## src/rtl/widen_arbiter.sv

```systemverilog
// rtl/widen_arbiter.sv - round-robin A(16b)/B(32b) arbiter widening into a 64-bit output register with running sum
// Build option: WIDEN_ARBITER_SIGN_EXT_EN sign-extends the B operand (zero-extends otherwise).
module widen_arbiter #(
  parameter logic PRIO_B_FIRST = 1'b0
) (
  input  logic        clk,
  input  logic        rst,
  input  logic        a_valid,
  input  logic [15:0] a_data,
  output logic        a_ready,
  input  logic        b_valid,
  input  logic [31:0] b_data,
  output logic        b_ready,
  input  logic        acc_clear,
  output logic        out_valid,
  input  logic        out_ready,
  output logic [63:0] out_data,
  output logic        out_src,
  output logic [63:0] out_sum
);

  typedef enum logic {S_EMPTY = 1'b0, S_FULL = 1'b1} state_t;

  state_t      r_state;
  logic [63:0] r_out_data;
  logic        r_out_src;
  logic [63:0] r_sum;
  logic        r_prio_b;

  logic        w_can_accept;
  logic        w_grant_a;
  logic        w_grant_b;
  logic        w_xfer_a;
  logic        w_xfer_b;
  logic        w_xfer;
  logic [63:0] w_a_wide;
  logic [63:0] w_b_wide;
  logic [63:0] w_wide;
  logic [63:0] w_sum_base;

  assign w_a_wide = {48'b0, a_data};
`ifdef WIDEN_ARBITER_SIGN_EXT_EN
  assign w_b_wide = {{32{b_data[31]}}, b_data};
`else
  assign w_b_wide = {32'b0, b_data};
`endif

  // r_prio_b names the side that wins a two-way contest; it flips only on a real transfer.
  assign w_grant_a    = a_valid & (~b_valid | ~r_prio_b);
  assign w_grant_b    = b_valid & (~a_valid | r_prio_b);
  assign w_can_accept = (r_state == S_EMPTY) | out_ready;

  assign a_ready  = ~rst & w_can_accept & w_grant_a;
  assign b_ready  = ~rst & w_can_accept & w_grant_b;
  assign w_xfer_a = a_valid & a_ready;
  assign w_xfer_b = b_valid & b_ready;
  assign w_xfer   = w_xfer_a | w_xfer_b;

  assign w_wide     = w_xfer_b ? w_b_wide : w_a_wide;
  assign w_sum_base = acc_clear ? 64'b0 : r_sum;

  always_ff @(posedge clk or posedge rst) begin
    if (rst) begin
      r_state    <= S_EMPTY;
      r_out_data <= 64'b0;
      r_out_src  <= 1'b0;
      r_sum      <= 64'b0;
      r_prio_b   <= PRIO_B_FIRST;
    end else begin
      case (r_state)
        S_EMPTY: if (w_xfer) r_state <= S_FULL;
        S_FULL:  if (out_ready && !w_xfer) r_state <= S_EMPTY;
        default: r_state <= S_EMPTY;
      endcase
      if (w_xfer) begin
        r_out_data <= w_wide;
        r_out_src  <= w_xfer_b;
        r_prio_b   <= w_xfer_a;
        r_sum      <= w_sum_base + w_wide;
      end else if (acc_clear) begin
        r_sum <= 64'b0;
      end
    end
  end

  assign out_valid = (r_state == S_FULL);
  assign out_data  = r_out_data;
  assign out_src   = r_out_src;
  assign out_sum   = r_sum;

endmodule

```

## config.mk

```make
export PLATFORM = asap7
export DESIGN_NAME = widen_arbiter
export DESIGN_NICKNAME = d
export VERILOG_FILES = /design/src/rtl/widen_arbiter.sv
export SDC_FILE = /design/constraint.sdc
export NUM_CORES = 1
export LEC_CHECK = 0
export BUFFER_PORTS_ARGS = -buffer_cell BUFx3_ASAP7_75t_R
export CORE_UTILIZATION = 40
export CORNER = BC
export CTS_BUF_LIST = BUFx4_ASAP7_75t_R BUFx8_ASAP7_75t_R BUFx16f_ASAP7_75t_R
export DETAILED_ROUTE_END_ITERATION = 10
export PLACE_DENSITY = 0.61
export SKIP_CTS_REPAIR_TIMING = 1
export SLEW_MARGIN = 15
export SYNTH_ARGS = -nofsm -noshare
export SYNTH_HDL_FRONTEND = slang
export SYNTH_SLANG_ARGS = --single-unit
```

## constraint.sdc

```tcl
# times in ps, capacitances in fF
create_clock -name clk -period 950 [get_ports clk]
set_clock_uncertainty 5 [all_clocks]
set_input_delay 190 -clock clk [delete_from_list [all_inputs] [get_ports clk]]
set_output_delay 190 -clock clk [all_outputs]
set_load 1 [all_outputs]
```

* After elaboration in Yosys (flattened, before gate mapping)
Index checks and enable logic that the tools add are counted.
Widths: inputs -> output; s select.
** Word-level totals
- Flip-flop bits (word level) :: 131
- Input bits :: 54
- Logic and storage cells :: 30
** Operators by class
- $add $sub $neg :: 1
- Mux-type cells :: 6
- Bitwise logic cells :: 16
- Reductions and logical operators :: 2
** Operator list (count)
- $mux 64 :: 2
- $add 64x32->64 :: 1
- $mux 32 :: 1
- $and 1x1->1 :: 7
- $not 1->1 :: 5
- $or 1x1->1 :: 4
- $mux 1 :: 2
- $pmux 1 s2 :: 1
- $logic_and 1x1->1 :: 1
- $logic_not 1->1 :: 1

* Depth between registers and ports, before layout
Gate-level depths: netlist of run 1.
- Depth in word-level cells :: 10
- Gate-level depth with buffers :: 18
- Depth with buffers taken out :: 13

* Worst setup path before layout of run 1
No wires, ideal clock.
- Path type :: input to register
- Start :: in rst
- End :: reg r_sum[60] (netlist: out_sum[60])
- Setup time :: 15.2 ps
- Arrival time :: 636.3 ps
- Required time :: 929.8 ps
- Slack :: 293.5 ps
- Stages :: 15
- Cells stage by stage :: INVx1 > BUFx2 > AND5x1 > AOI21x1 > OR2x2 > FAx1 > MAJx2 > AOI21x1 > OA211x2 > OA211x2 > BUFx6f > OA211x2 > OR5x1 > OR3x1 > XNOR2x1
** On the way
- Word-level cells in the longest chain between the ends :: 7
- Elaborated cells on any way between the ends :: 10
** RTL lines
- start: declaration :: line 7 : input logic rst,
- $not 1->1 (*) :: line 53, 54
- $and 1x1->1 (*) :: line 53, 54
- $and 1x1->1 :: line 54 : assign b_ready = ~rst & w_can_accept & w_grant_b;
- $and 1x1->1 :: line 56 : assign w_xfer_b = b_valid & b_ready;
- $mux 32 :: line 59 : assign w_wide = w_xfer_b ? w_b_wide : w_a_wide;
- $add 64x32->64 :: line 79 : r_sum <= w_sum_base + w_wide;
- $mux 64 (*) :: line 75 : if (w_xfer) begin
- end signal: assignment :: line 79
- end: declaration :: line 27 : logic [63:0] r_sum;
Every way passes the cells marked *; elsewhere a longest branch is shown, timed or not.
A chain may end at the register's enable or synchronous reset.

* Worst setup path in the final report of run 1
- Start :: in b_valid
- End :: out b_ready
** On the way
- Word-level cells in the longest chain between the ends :: 2
** RTL lines
- start: declaration :: line 11 : input logic b_valid,
- $and 1x1->1 :: line 50 : assign w_grant_b = b_valid & (~a_valid | r_prio_b);
- $and 1x1->1 :: line 54
- end: declaration :: line 13 : output logic b_ready,
Every way passes these cells.

==> results by group, run 1 <==
Floorplan
  • Die width: ~21 µm
  • I/O Pins: between 150 and 200
  • Full die area: ~420 µm²
  • Chip height: ~21 µm
  • Effective utilization at floorplan: 0.4054
  • Core area: between 300 and 400 µm²
  • FP Rows: 68

STA
  • Final setup vio count: 0
  • Worst Max-Slew Pin Slew: 287.0 ps
  • Unrepaired setup endpoints after global routing: no
  • Highest Clock Rate: approximately 1.5 GHz
  • Fin crit period: 661.0 ps
  • Final Hold Viols: 0
  • Max transition margin: 0.1032
  • Max-slew violation count: 0
  • Total Negative Setup Slacks: 0 ps
  • Period utilization: 0.6958

Detailed routing
  • Routed wire per std cell: between 2 and 2.5 µm
  • DR DRC count: 0
  • Via count: about 11,000
  • Routed Antenna Nets: 0
  • WL final: 3.565 mm
  • DRT iter0 DRCs: approximately 250
  • Drt pass-1 iters: 3
  • Vias per inst: ~7.6

Yosys
  • Syn Std Cell Area: approximately 140 µm²
  • Largest family of logic cells by synthesized area: simple AND/OR/NAND/NOR gates
  • Top_reg_cell synth: DFFASRHQNx1
  • Compound-Gate Fraction of Synth Area: 0.2445
  • Fraction of registers with async set/reset: 1.000
  • Cells after synthesis: about 1,100
  • Xor and xnor area share after synthesis: 0.1205
  • Post-synthesis cell type count: 44
  • Top cell type's share of synthesized area: 0.2730
  • Most area-consuming cells after synthesis: DFFASRHQNx1 27%, XNOR2x2 8.2%, AO21x1 5.7%
  • Adder-cell share of the synthesized area: 0.01198
  • #FFs+latches synth: 99
  • Yosys warns: 1
  • Area leader, netlist: DFFASRHQNx1
  • Avg Inst Size Synth: approximately 0.12 µm²
  • Simple-Gate Fraction of Synth Area: 0.2593
  • Sequential area share after synthesis: 0.2730

Layout
  • NumNets Final: around 1,400
  • Area grow syn2layout: 13.66%
  • Layout cell share with drive strength beyond 1: 0.3541
  • # diodes: 0

Power and ir drop
  • Clock power share: 0.172
  • Psw: 0.0002187 W
  • PwrDens: ~3400 nW/µm²
  • Flop pwr share: 0.311
  • Int Pwr: roughly 0.00032 W
  • Comb pwr share: 0.517
  • Leakage: 92.24 nW
  • Sw frac: 0.4071
  • Total power draw: about 0.00054 W
  • Worst VDD drop: between 0.9 and 1 mV

Critical path
  • FF-to-FF setup slack: 415 ps
  • Worst Setup End Kind: primary output
  • Crit start category: input port
  • CP Data Required Time: between 700 and 800 ps
  • FF-to-FF Start: r_prio_b$_DFFE_PP0P_
  • R2R depth: 14
  • Crit path to: b_ready
  • CP Data Arrival Time: 466 ps
  • CP Class: input port to primary output
  • CP max FO: 56
  • CP startpoint: b_valid
  • RR Endpoint: out_sum[60]$_DFF_PP0_

Placement
  • Placer congestion estimate: approximately 0.59
  • Port Buffers: ~150
  • Final HPWL DP: roughly 2.7 mm

Flow run
  • Max cap viols: 0

Clock tree
  • Total CTS buffers: 9
  • Sink Count: 99
  • H-tree depth: 3
  • Clock-pin transition on the worst setup and hold timing paths: between 20 and 25 ps
  • TritonCTS clock tree: done
  • Clock latency on the worst-skew pair: between 50 and 60 ps
  • Clock Tree Buf Depth: 2
  • Clk root buf: BUFx4

Global routing
  • Gr ovfl total: 0
  • Overall routing resource usage: 0.09972
  • Largest net degree at the start of global routing: 70
  • Global-route wire length before repair: roughly 5.4 mm
  • Vias in the first global route: 10,050

Worst hold path
  • Worst Hold Class: flip-flop to flip-flop

Outcome
  • Outcome: finished, final reports clean
==> power by group through the flow <==
| stage | registers [W] | clock network [W] | logic [W] |
|---|---|---|---|
| finish | 0.000167 | 0.0000926 | 0.000278 |
| floorplan | 0.000168 | 0 | 0.000214 |
| detailed placement | 0.000171 | 0 | 0.000277 |
| global route | 0.000168 | 0.0000988 | 0.000290 |
| global placement | 0.000171 | 0 | 0.000277 |
| CTS | 0.000167 | 0.0000944 | 0.000278 |
==> metal layers <==
metal  routed length (µm)  track usage
M4                    281      0.02340
M5                     94      0.02467
M7                      0            0
M6                      0            0
M3                   1755       0.2005
M2                   1432       0.2369
==> metrics by stage <==
stage	util	instance area (µm²)	setup WS, ps	instances	hold WS (ps)
2_1_floorplan	-	143.1	293.5	1235	32.01
3_3_place_gp	0.4549	154.2	283.3	1439	33.19
3_5_place_dp	0.4549	154.2	277.1	1439	33.44
4_1_cts	0.4608	156.3	291.8	1455	33.74
5_1_grt	0.4608	156.3	276.7	1455	34.61
6_report	0.4608	156.3	289.0	1455	33.61
==> sequential cells by signal, indices dropped and copies added (netlist names) <==
signal / count
out_src: 1
out_valid: 1
out_sum: 64
out_data: 32
r_prio_b: 1
==> worst max-delay path, stage by stage <==
cell and delay (ps):
BUFx3 18, INVx1 19, OR4x1 27, BUFx3 29, INVx2 65, BUFx3 59
BUFx3 26
==> kinds of logic after synthesis <==
family	after synthesis
AOI/OAI and AO/OA	288
xor gates and xnor gates	103
adders and majority gates	12
buffers and inverters	219
DFF	99
other	2
and+or+nand+nor	383
==> cells in the mapped netlist (all sizes together) (2+ instances only) <==
master,instances
BUF,90
OR4,37
OA31,5
NOR2,72
OR2,43
AND5,17
AND2,49
AND4,15
NAND2,40
AND3,30
AOI21,19
OAI22,6
AO31,7
AOI211,2
OR3,62
OAI21,44
OR5,11
NAND3,6
AO221,6
XOR2,30
AO22,13
OA21,41
XNOR2,73
AO211,8
OA211,23
MAJ,11
INV,129
AO32,19
AO21,89
DFFASRHQN,99
AOI22,2
==> layout by cell type, fill, tap and decap left out, types with 19 or more instances in the layout <==
cell type / instances
OA211x2: 23
AOI21x1: 19
OAI21x1: 44
DFFASRHQNx1: 99
OR4x1: 37
XNOR2x2: 70
INVx1: 127
AND2x2: 48
NOR2x1: 72
OA21x2: 41
AO21x1: 89
AO32x1: 19
AND3x1: 30
TIELOx1: 32
XOR2x2: 30
OR2x2: 43
BUFx3: 157
NAND2x1: 40
TIEHIx1: 99
OR3x1: 62
==> layout make-up <==
type	count	area, µm²
Inverter	129	5.672
Multi-Input combinational cell	786	87.47
Tap cell	136	3.966
Clock buffer	10	1.021
Fill cell	1888	182.8
Tie cell	131	5.730
Sequential cell	99	37.53
Clock inverter	6	0.9914
Timing Repair Buffer	158	13.88
==> how the worst min path moves through the flow <==
stage                              from                       end  cells past startpoint
2_1_floorplan  out_data[25]$_DFFE_PP0P_  out_data[25]$_DFFE_PP0P_                      1
3_3_place_gp   out_data[17]$_DFFE_PP0P_  out_data[17]$_DFFE_PP0P_                      1
3_5_place_dp   out_data[17]$_DFFE_PP0P_  out_data[17]$_DFFE_PP0P_                      1
4_1_cts        out_data[17]$_DFFE_PP0P_  out_data[17]$_DFFE_PP0P_                      1
5_1_grt        out_data[17]$_DFFE_PP0P_  out_data[17]$_DFFE_PP0P_                      1
6_report       out_data[17]$_DFFE_PP0P_  out_data[17]$_DFFE_PP0P_                      1
Note: power is estimated with default switching activity, not from simulation.
==> inputs of run 2 (changes only) <==
- clock period: 950 -> 640 ps (I/O delays scaled with it)
==> run 2 against run 1 <==
  * Global-route usage rose by 0.13 points
  * Core utilization rose by 0.16 points
  * Critical path depth rose by 7
  * Routed wire length rose by 1.3%
  * Worst setup slack got worse by 140 ps
  * Final cell count rose by 0.41%
  * Power rose by 48%
  * Critical path type is now input port to flip-flop
  * Critical endpoint is now out_sum[60]$_DFF_PP0_
  * Largest power group unchanged
==> results by group, run 2 (same netlist as run 1, synthesis figures left out) <==
Critical path
  • CP Data Arrival Time: 528 ps (+62 ps)
  • Crit start category: input port
  • CP startpoint: b_valid
  • FF-to-FF Start: r_prio_b$_DFFE_PP0P_
  • FF-to-FF setup slack: 182 ps (-233 ps)
  • Worst Setup End Kind: flip-flop
  • CP Data Required Time: 674 ps (-81 ps)
  • CP Class: input port to flip-flop
  • CP max FO: 21 (-63%)

Clock tree
  • Total CTS buffers: 9 (unchanged)
  • Clock latency on the worst-skew pair: 54 ps (about the same)
  • H-tree depth: 3 (unchanged)
  • Sink Count: 99 (unchanged)
  • Clk root buf: BUFx4
  • TritonCTS clock tree: done
  • Clock-pin transition on the worst setup and hold timing paths: 23 ps (about the same)
  • Clock Tree Buf Depth: 2 (unchanged)

Layout
  • Most frequent cells in the layout: 163 x BUFx3, 127 x INVx1, 99 x DFFASRHQNx1, 99 x TIEHIx1, 89 x AO21x1
  • NumNets Final: 1,376 (+0.51%)
  • Layout cell share with drive strength beyond 1: 0.3570 (+0.002925)
  • Largest register FFs: 64 (unchanged)
  • # diodes: 0 (unchanged)
  • Post-route insts no fill: 1,461 (+0.41%)
  • Area grow syn2layout: 14.05%
  • Storage cell area: 37.53 µm² (unchanged)
  • Area of the multi-input gates: 87.47 µm² (unchanged)
  • Most common cell after layout, fill and taps aside: BUFx3
  • Fillcell total: 1,940 (+2.8%)

STA
  • Final Hold Viols: 0 (unchanged)
  • Unrepaired setup endpoints after global routing: no
  • WHS: 33.38 ps (-0.2234 ps)
  • Max-slew violation count: 0 (unchanged)
  • Highest Clock Rate: between 2 and 2.5 GHz
  • Max transition margin: 0.5090 (+0.4059)
  • Period utilization: 0.7722
  • Final setup vio count: 0 (unchanged)
  • Fin crit period: about 500 ps
  • Total Negative Setup Slacks: 0 ps (unchanged)
  • Worst Max-Slew Pin Slew: 157.1 ps (-129.9 ps)
  • Worst Setup Slack, final: 145.8 ps (-143.2 ps)

Power and ir drop
  • Leakage: 92.76 nW (+0.57%)
  • Total power draw: 0.0007935 W (+48%)
  • PwrDens: 5061 nW/µm² (+47%)
  • Worst VDD drop: 1.333 mV (+41%)

Detailed routing
  • DRT iter0 DRCs: 262 (+6.9%)
  • Vias per inst: 7.593 (-0.27%)
  • DR DRC count: 0 (unchanged)
  • WL final: 3.613 mm (+1.3%)
  • WL M4: 296 µm (+5.3%)
  • Routed wire per std cell: 2.473 µm (+0.93%)
  • Routed Antenna Nets: 0 (unchanged)
  • Via count: 11,090 (+0.14%)
  • M3 wire len: 1.796 mm (+2.3%)
  • Drt pass-1 iters: 4 (+1)
  • Wl on M2: 1.419 mm (-0.91%)

Worst hold path
  • Worst Hold Class: flip-flop to flip-flop
  • Worst Hold Launch: out_data[25]$_DFFE_PP0P_

Global routing
  • Global-route wire length before repair: 5.424 mm (+0.37%)
  • Vias in the first global route: 9,839 (-2.1%)
  • Gr ovfl total: 0 (unchanged)
  • Overall routing resource usage: 0.1010 (+0.001329)
  • Largest net degree at the start of global routing: 72 (+2.9%)

Floorplan
  • Chip height: 20.54 µm (unchanged)
  • FP Rows: 68 (unchanged)
  • Core area: 339.1 µm² (unchanged)
  • Full die area: 421.8 µm² (unchanged)
  • Effective utilization at floorplan: 0.4054 (unchanged)
  • Die width: 20.54 µm (unchanged)
  • I/O Pins: 186 (unchanged)

Outcome
  • Outcome: finished, final reports clean

Flow run
  • Max cap viols: 0 (unchanged)

Placement
  • Final HPWL DP: 2.742 mm (+1.1%)
  • Port Buffers: 153 (unchanged)
  • Placed cell count: 1,446 (+0.49%)
  • Placer congestion estimate: 0.6002 (+2.5%)
  • Setup WS pre-CTS: 96.78 ps (-180.3 ps)
## run 2: area by class of cell
| type | instances | area share |
|---|---|---|
| multi-input cells | 786 | 0.5578 |
| clock inverters | 5 | 0.005486 |
| inverters | 129 | 0.03617 |
| well taps | 136 | 0.02529 |
| clock buffers | 10 | 0.006509 |
| flip-flops and latches | 99 | 0.2394 |
| repair buffers | 165 | 0.09280 |
| tie cells | 131 | 0.03654 |
## run 2: critical path: stages
cell and delay [ps]:
BUFx3 19, INVx1 19, OR4x1 32, BUFx3 28, INVx2 36, BUFx3 33
AOI21x1 18, OR3x1 22, OA211x2 30, OA211x2 34, OA211x2 29, OR5x1 45
OR3x1 28, XNOR2x1 9
## run 2: routing by layer
| layer | GRT usage | vias to the layer above |
|---|---|---|
| M7 | 0 | - |
| M6 | 0 | 0 |
| M5 | 0.02372 | 2 |
| M4 | 0.02768 | 130 |
| M3 | 0.2062 | 631 |
| M2 | 0.2338 | 6227 |
| M1 | - | 4103 |
## run 2: path summary, 6_finish.rpt
path	end	cells past startpoint
worst max register to register	out_sum[60]$_DFF_PP0_	13
max in group asynchronous	out_sum[25]$_DFF_PP0_	3
min in group asynchronous	out_sum[3]$_DFF_PP0_	2
worst min-delay path	out_data[25]$_DFFE_PP0P_	1
worst min register to register	out_data[25]$_DFFE_PP0P_	1
worst max-delay path	out_sum[60]$_DFF_PP0_	14
## run 2: report_power, final
group	switching, W	internal (W)
registers	0.0000254	0.000222
logic	0.000208	0.000207
clock network	0.0000891	0.0000429
total	0.000322	0.000471
## run 2: metrics by stage
stage | util | instance area, µm²
floorplan | - | 143.1
global placement | 0.4569 | 154.9
detailed placement | 0.4569 | 154.9
CTS | 0.4624 | 156.8
global route | 0.4624 | 156.8
finish | 0.4624 | 156.8
==> inputs of run 3 (changes only) <==
- clock period: 640 -> 510 ps (I/O delays scaled with it)
==> run 3 against run 2 <==
  * Register-to-register slack got worse by 110 ps
  * Global-route usage fell by 0.12 points
  * Clock power rose by 36%
  * Via count rose by 1.0%
  * Core utilization rose by 0.46 points
  * Sequential power rose by 26%
  * Clock-buffer cell count fell by 1
  * Non-clock buffer count rose by 9
  * Critical path depth fell by 1
  * Design area rose by 0.99%
  * Critical path type unchanged
  * Critical endpoint unchanged
  * Largest cell class unchanged
==> results by group, run 3 (same netlist as run 1, synthesis figures left out) <==
Outcome
  • Outcome: finished, final reports clean

Placement
  • Port Buffers: 153 (unchanged)
  • Final HPWL DP: 2.791 mm (+1.8%)
  • Placer congestion estimate: 0.5801 (-3.3%)
  • Setup WS pre-CTS: 25.89 ps (-70.89 ps)

Clock tree
  • H-tree depth: 3 (unchanged)
  • Total CTS buffers: 9 (unchanged)
  • Sink Count: 99 (unchanged)
  • TritonCTS clock tree: done
  • Clock latency on the worst-skew pair: 55 ps (about the same)
  • Clock-pin transition on the worst setup and hold timing paths: 24 ps (about the same)
  • Clk root buf: BUFx4
  • Clock Tree Buf Depth: 2 (unchanged)

Critical path
  • CP Data Arrival Time: 473 ps (-56 ps)
  • Worst Setup End Kind: flip-flop
  • CP Data Required Time: 545 ps (-129 ps)
  • CP max FO: 39 (+86%)
  • CP Class: input port to flip-flop
  • Crit start category: input port
  • CP startpoint: b_valid
  • FF-to-FF Start: r_prio_b$_DFFE_PP0P_

Layout
  • Area grow syn2layout: 15.19%
  • Most frequent cells in the layout: 170 x BUFx3, 127 x INVx1, 99 x DFFASRHQNx1, 99 x TIEHIx1, 89 x AO21x1
  • # diodes: 0 (unchanged)
  • Most common cell after layout, fill and taps aside: BUFx3
  • Largest register FFs: 64 (unchanged)
  • NumNets Final: 1,385 (+0.65%)
  • Layout cell share with drive strength beyond 1: 0.3618 (+0.004817)

Floorplan
  • Core area: 339.1 µm² (unchanged)
  • Die width: 20.54 µm (unchanged)
  • Effective utilization at floorplan: 0.4054 (unchanged)
  • I/O Pins: 186 (unchanged)
  • Full die area: 421.8 µm² (unchanged)
  • Chip height: 20.54 µm (unchanged)
  • FP Rows: 68 (unchanged)

Power and ir drop
  • Worst VDD drop: 1.887 mV (+42%)
  • Leakage: 93.79 nW (+1.1%)
  • PwrDens: 6387 nW/µm² (+26%)

Global routing
  • Vias in the first global route: 9,939 (+1.0%)
  • Overall routing resource usage: 0.09983 (-0.001216)
  • GR Util M4: 0.02213 (-0.005555)
  • Grt M3 use: 0.1987 (-0.007581)
  • Largest net degree at the start of global routing: 64 (-11%)
  • Most Used Layer, Global Route: M2
  • Gr ovfl total: 0 (unchanged)
  • M2 usage: 0.2394 (+0.005571)
  • Global-route wire length before repair: 5.391 mm (-0.61%)

Detailed routing
  • DR DRC count: 0 (unchanged)
  • Vias per inst: 7.617 (+0.32%)
  • Drt pass-1 iters: 4 (unchanged)
  • Routed Antenna Nets: 0 (unchanged)
  • DRT iter0 DRCs: 240 (-8.4%)
  • Routed wire per std cell: 2.432 µm (-1.7%)
  • WL final: 3.577 mm (-1.0%)
  • Via count: 11,210 (+1.0%)

STA
  • Final Hold Viols: 0 (unchanged)
  • Max-slew violation count: 0 (unchanged)
  • Period utilization: 0.8583
  • Total Negative Setup Slacks: 0 ps (unchanged)
  • Max transition margin: 0.3558 (-0.1532)
  • Worst Setup Slack, final: 72.26 ps (-73.52 ps)
  • Fin crit period: roughly 440 ps
  • Unrepaired setup endpoints after global routing: no
  • Highest Clock Rate: between 2 and 2.5 GHz
  • Worst Max-Slew Pin Slew: 206.1 ps (+49.04 ps)
  • Final setup vio count: 0 (unchanged)

Worst hold path
  • Worst Hold Class: flip-flop to flip-flop
  • Worst Hold Launch: out_data[17]$_DFFE_PP0P_

Flow run
  • Max cap viols: 0 (unchanged)
## run 3: final cells by class
class / count / area [µm²]
Inverter: 129 / 5.672
Tie cell: 131 / 5.730
Multi-Input combinational cell: 786 / 87.47
Timing Repair Buffer: 174 / 15.45
Clock buffer: 9 / 0.9185
Fill cell: 1915 / 180.7
Sequential cell: 99 / 37.53
Tap cell: 136 / 3.966
Clock inverter: 7 / 1.618
## run 3: metrics by stage
step | power, W | utilization | hold slack, ps | cell area (µm²) | instances
final | 0.001011 | 0.4670 | 33.73 | 158.4 | 1471
after global routing | 0.001049 | 0.4670 | 34.99 | 158.4 | 1471
after CTS | 0.001016 | 0.4670 | 34.02 | 158.4 | 1471
after detailed placement | 0.0008388 | 0.4595 | 33.68 | 155.8 | 1455
after global placement | 0.0008385 | 0.4595 | 33.28 | 155.8 | 1455
after floorplan | 0.0007127 | - | 32.01 | 143.3 | 1235
## run 3: worst max-delay path, cell delays in order
cell and delay [ps]:
BUFx3 18, INVx1 18, OR4x1 34, BUFx6f 22
AO21x1 32, XOR2x2 34, AND4x1 31, NAND2x1 8
OA211x2 38, OA211x2 28, OR5x1 43, OR3x1 27
XNOR2x1 9
## run 3: report_power, final
part           leakage, nW  total, W  switching (W)  internal [W]
clock                 1.31  0.000179       0.000123     0.0000556
combinational         81.8  0.000522       0.000260      0.000262
sequential            10.6  0.000310      0.0000320      0.000278
total                 93.8   0.00101       0.000416      0.000596
## run 3: worst paths after layout
check                                                end  cells past startpoint  slack (ps)
min in group asynchronous          out_sum[12]$_DFF_PP0_                      2          53
worst min register to register  out_data[17]$_DFFE_PP0P_                      1          34
worst min-delay path            out_data[17]$_DFFE_PP0P_                      1          34
max in group asynchronous          out_sum[18]$_DFF_PP0_                      3         333
worst max register to register     out_sum[60]$_DFF_PP0_                     12          76
worst max-delay path               out_sum[60]$_DFF_PP0_                     13          72
## run 3: layer usage
layer,share of wire,wire length [µm]
M6,0,0
M5,0.028,101
M4,0.085,303
M3,0.49,1744
M7,0,0
M2,0.40,1427
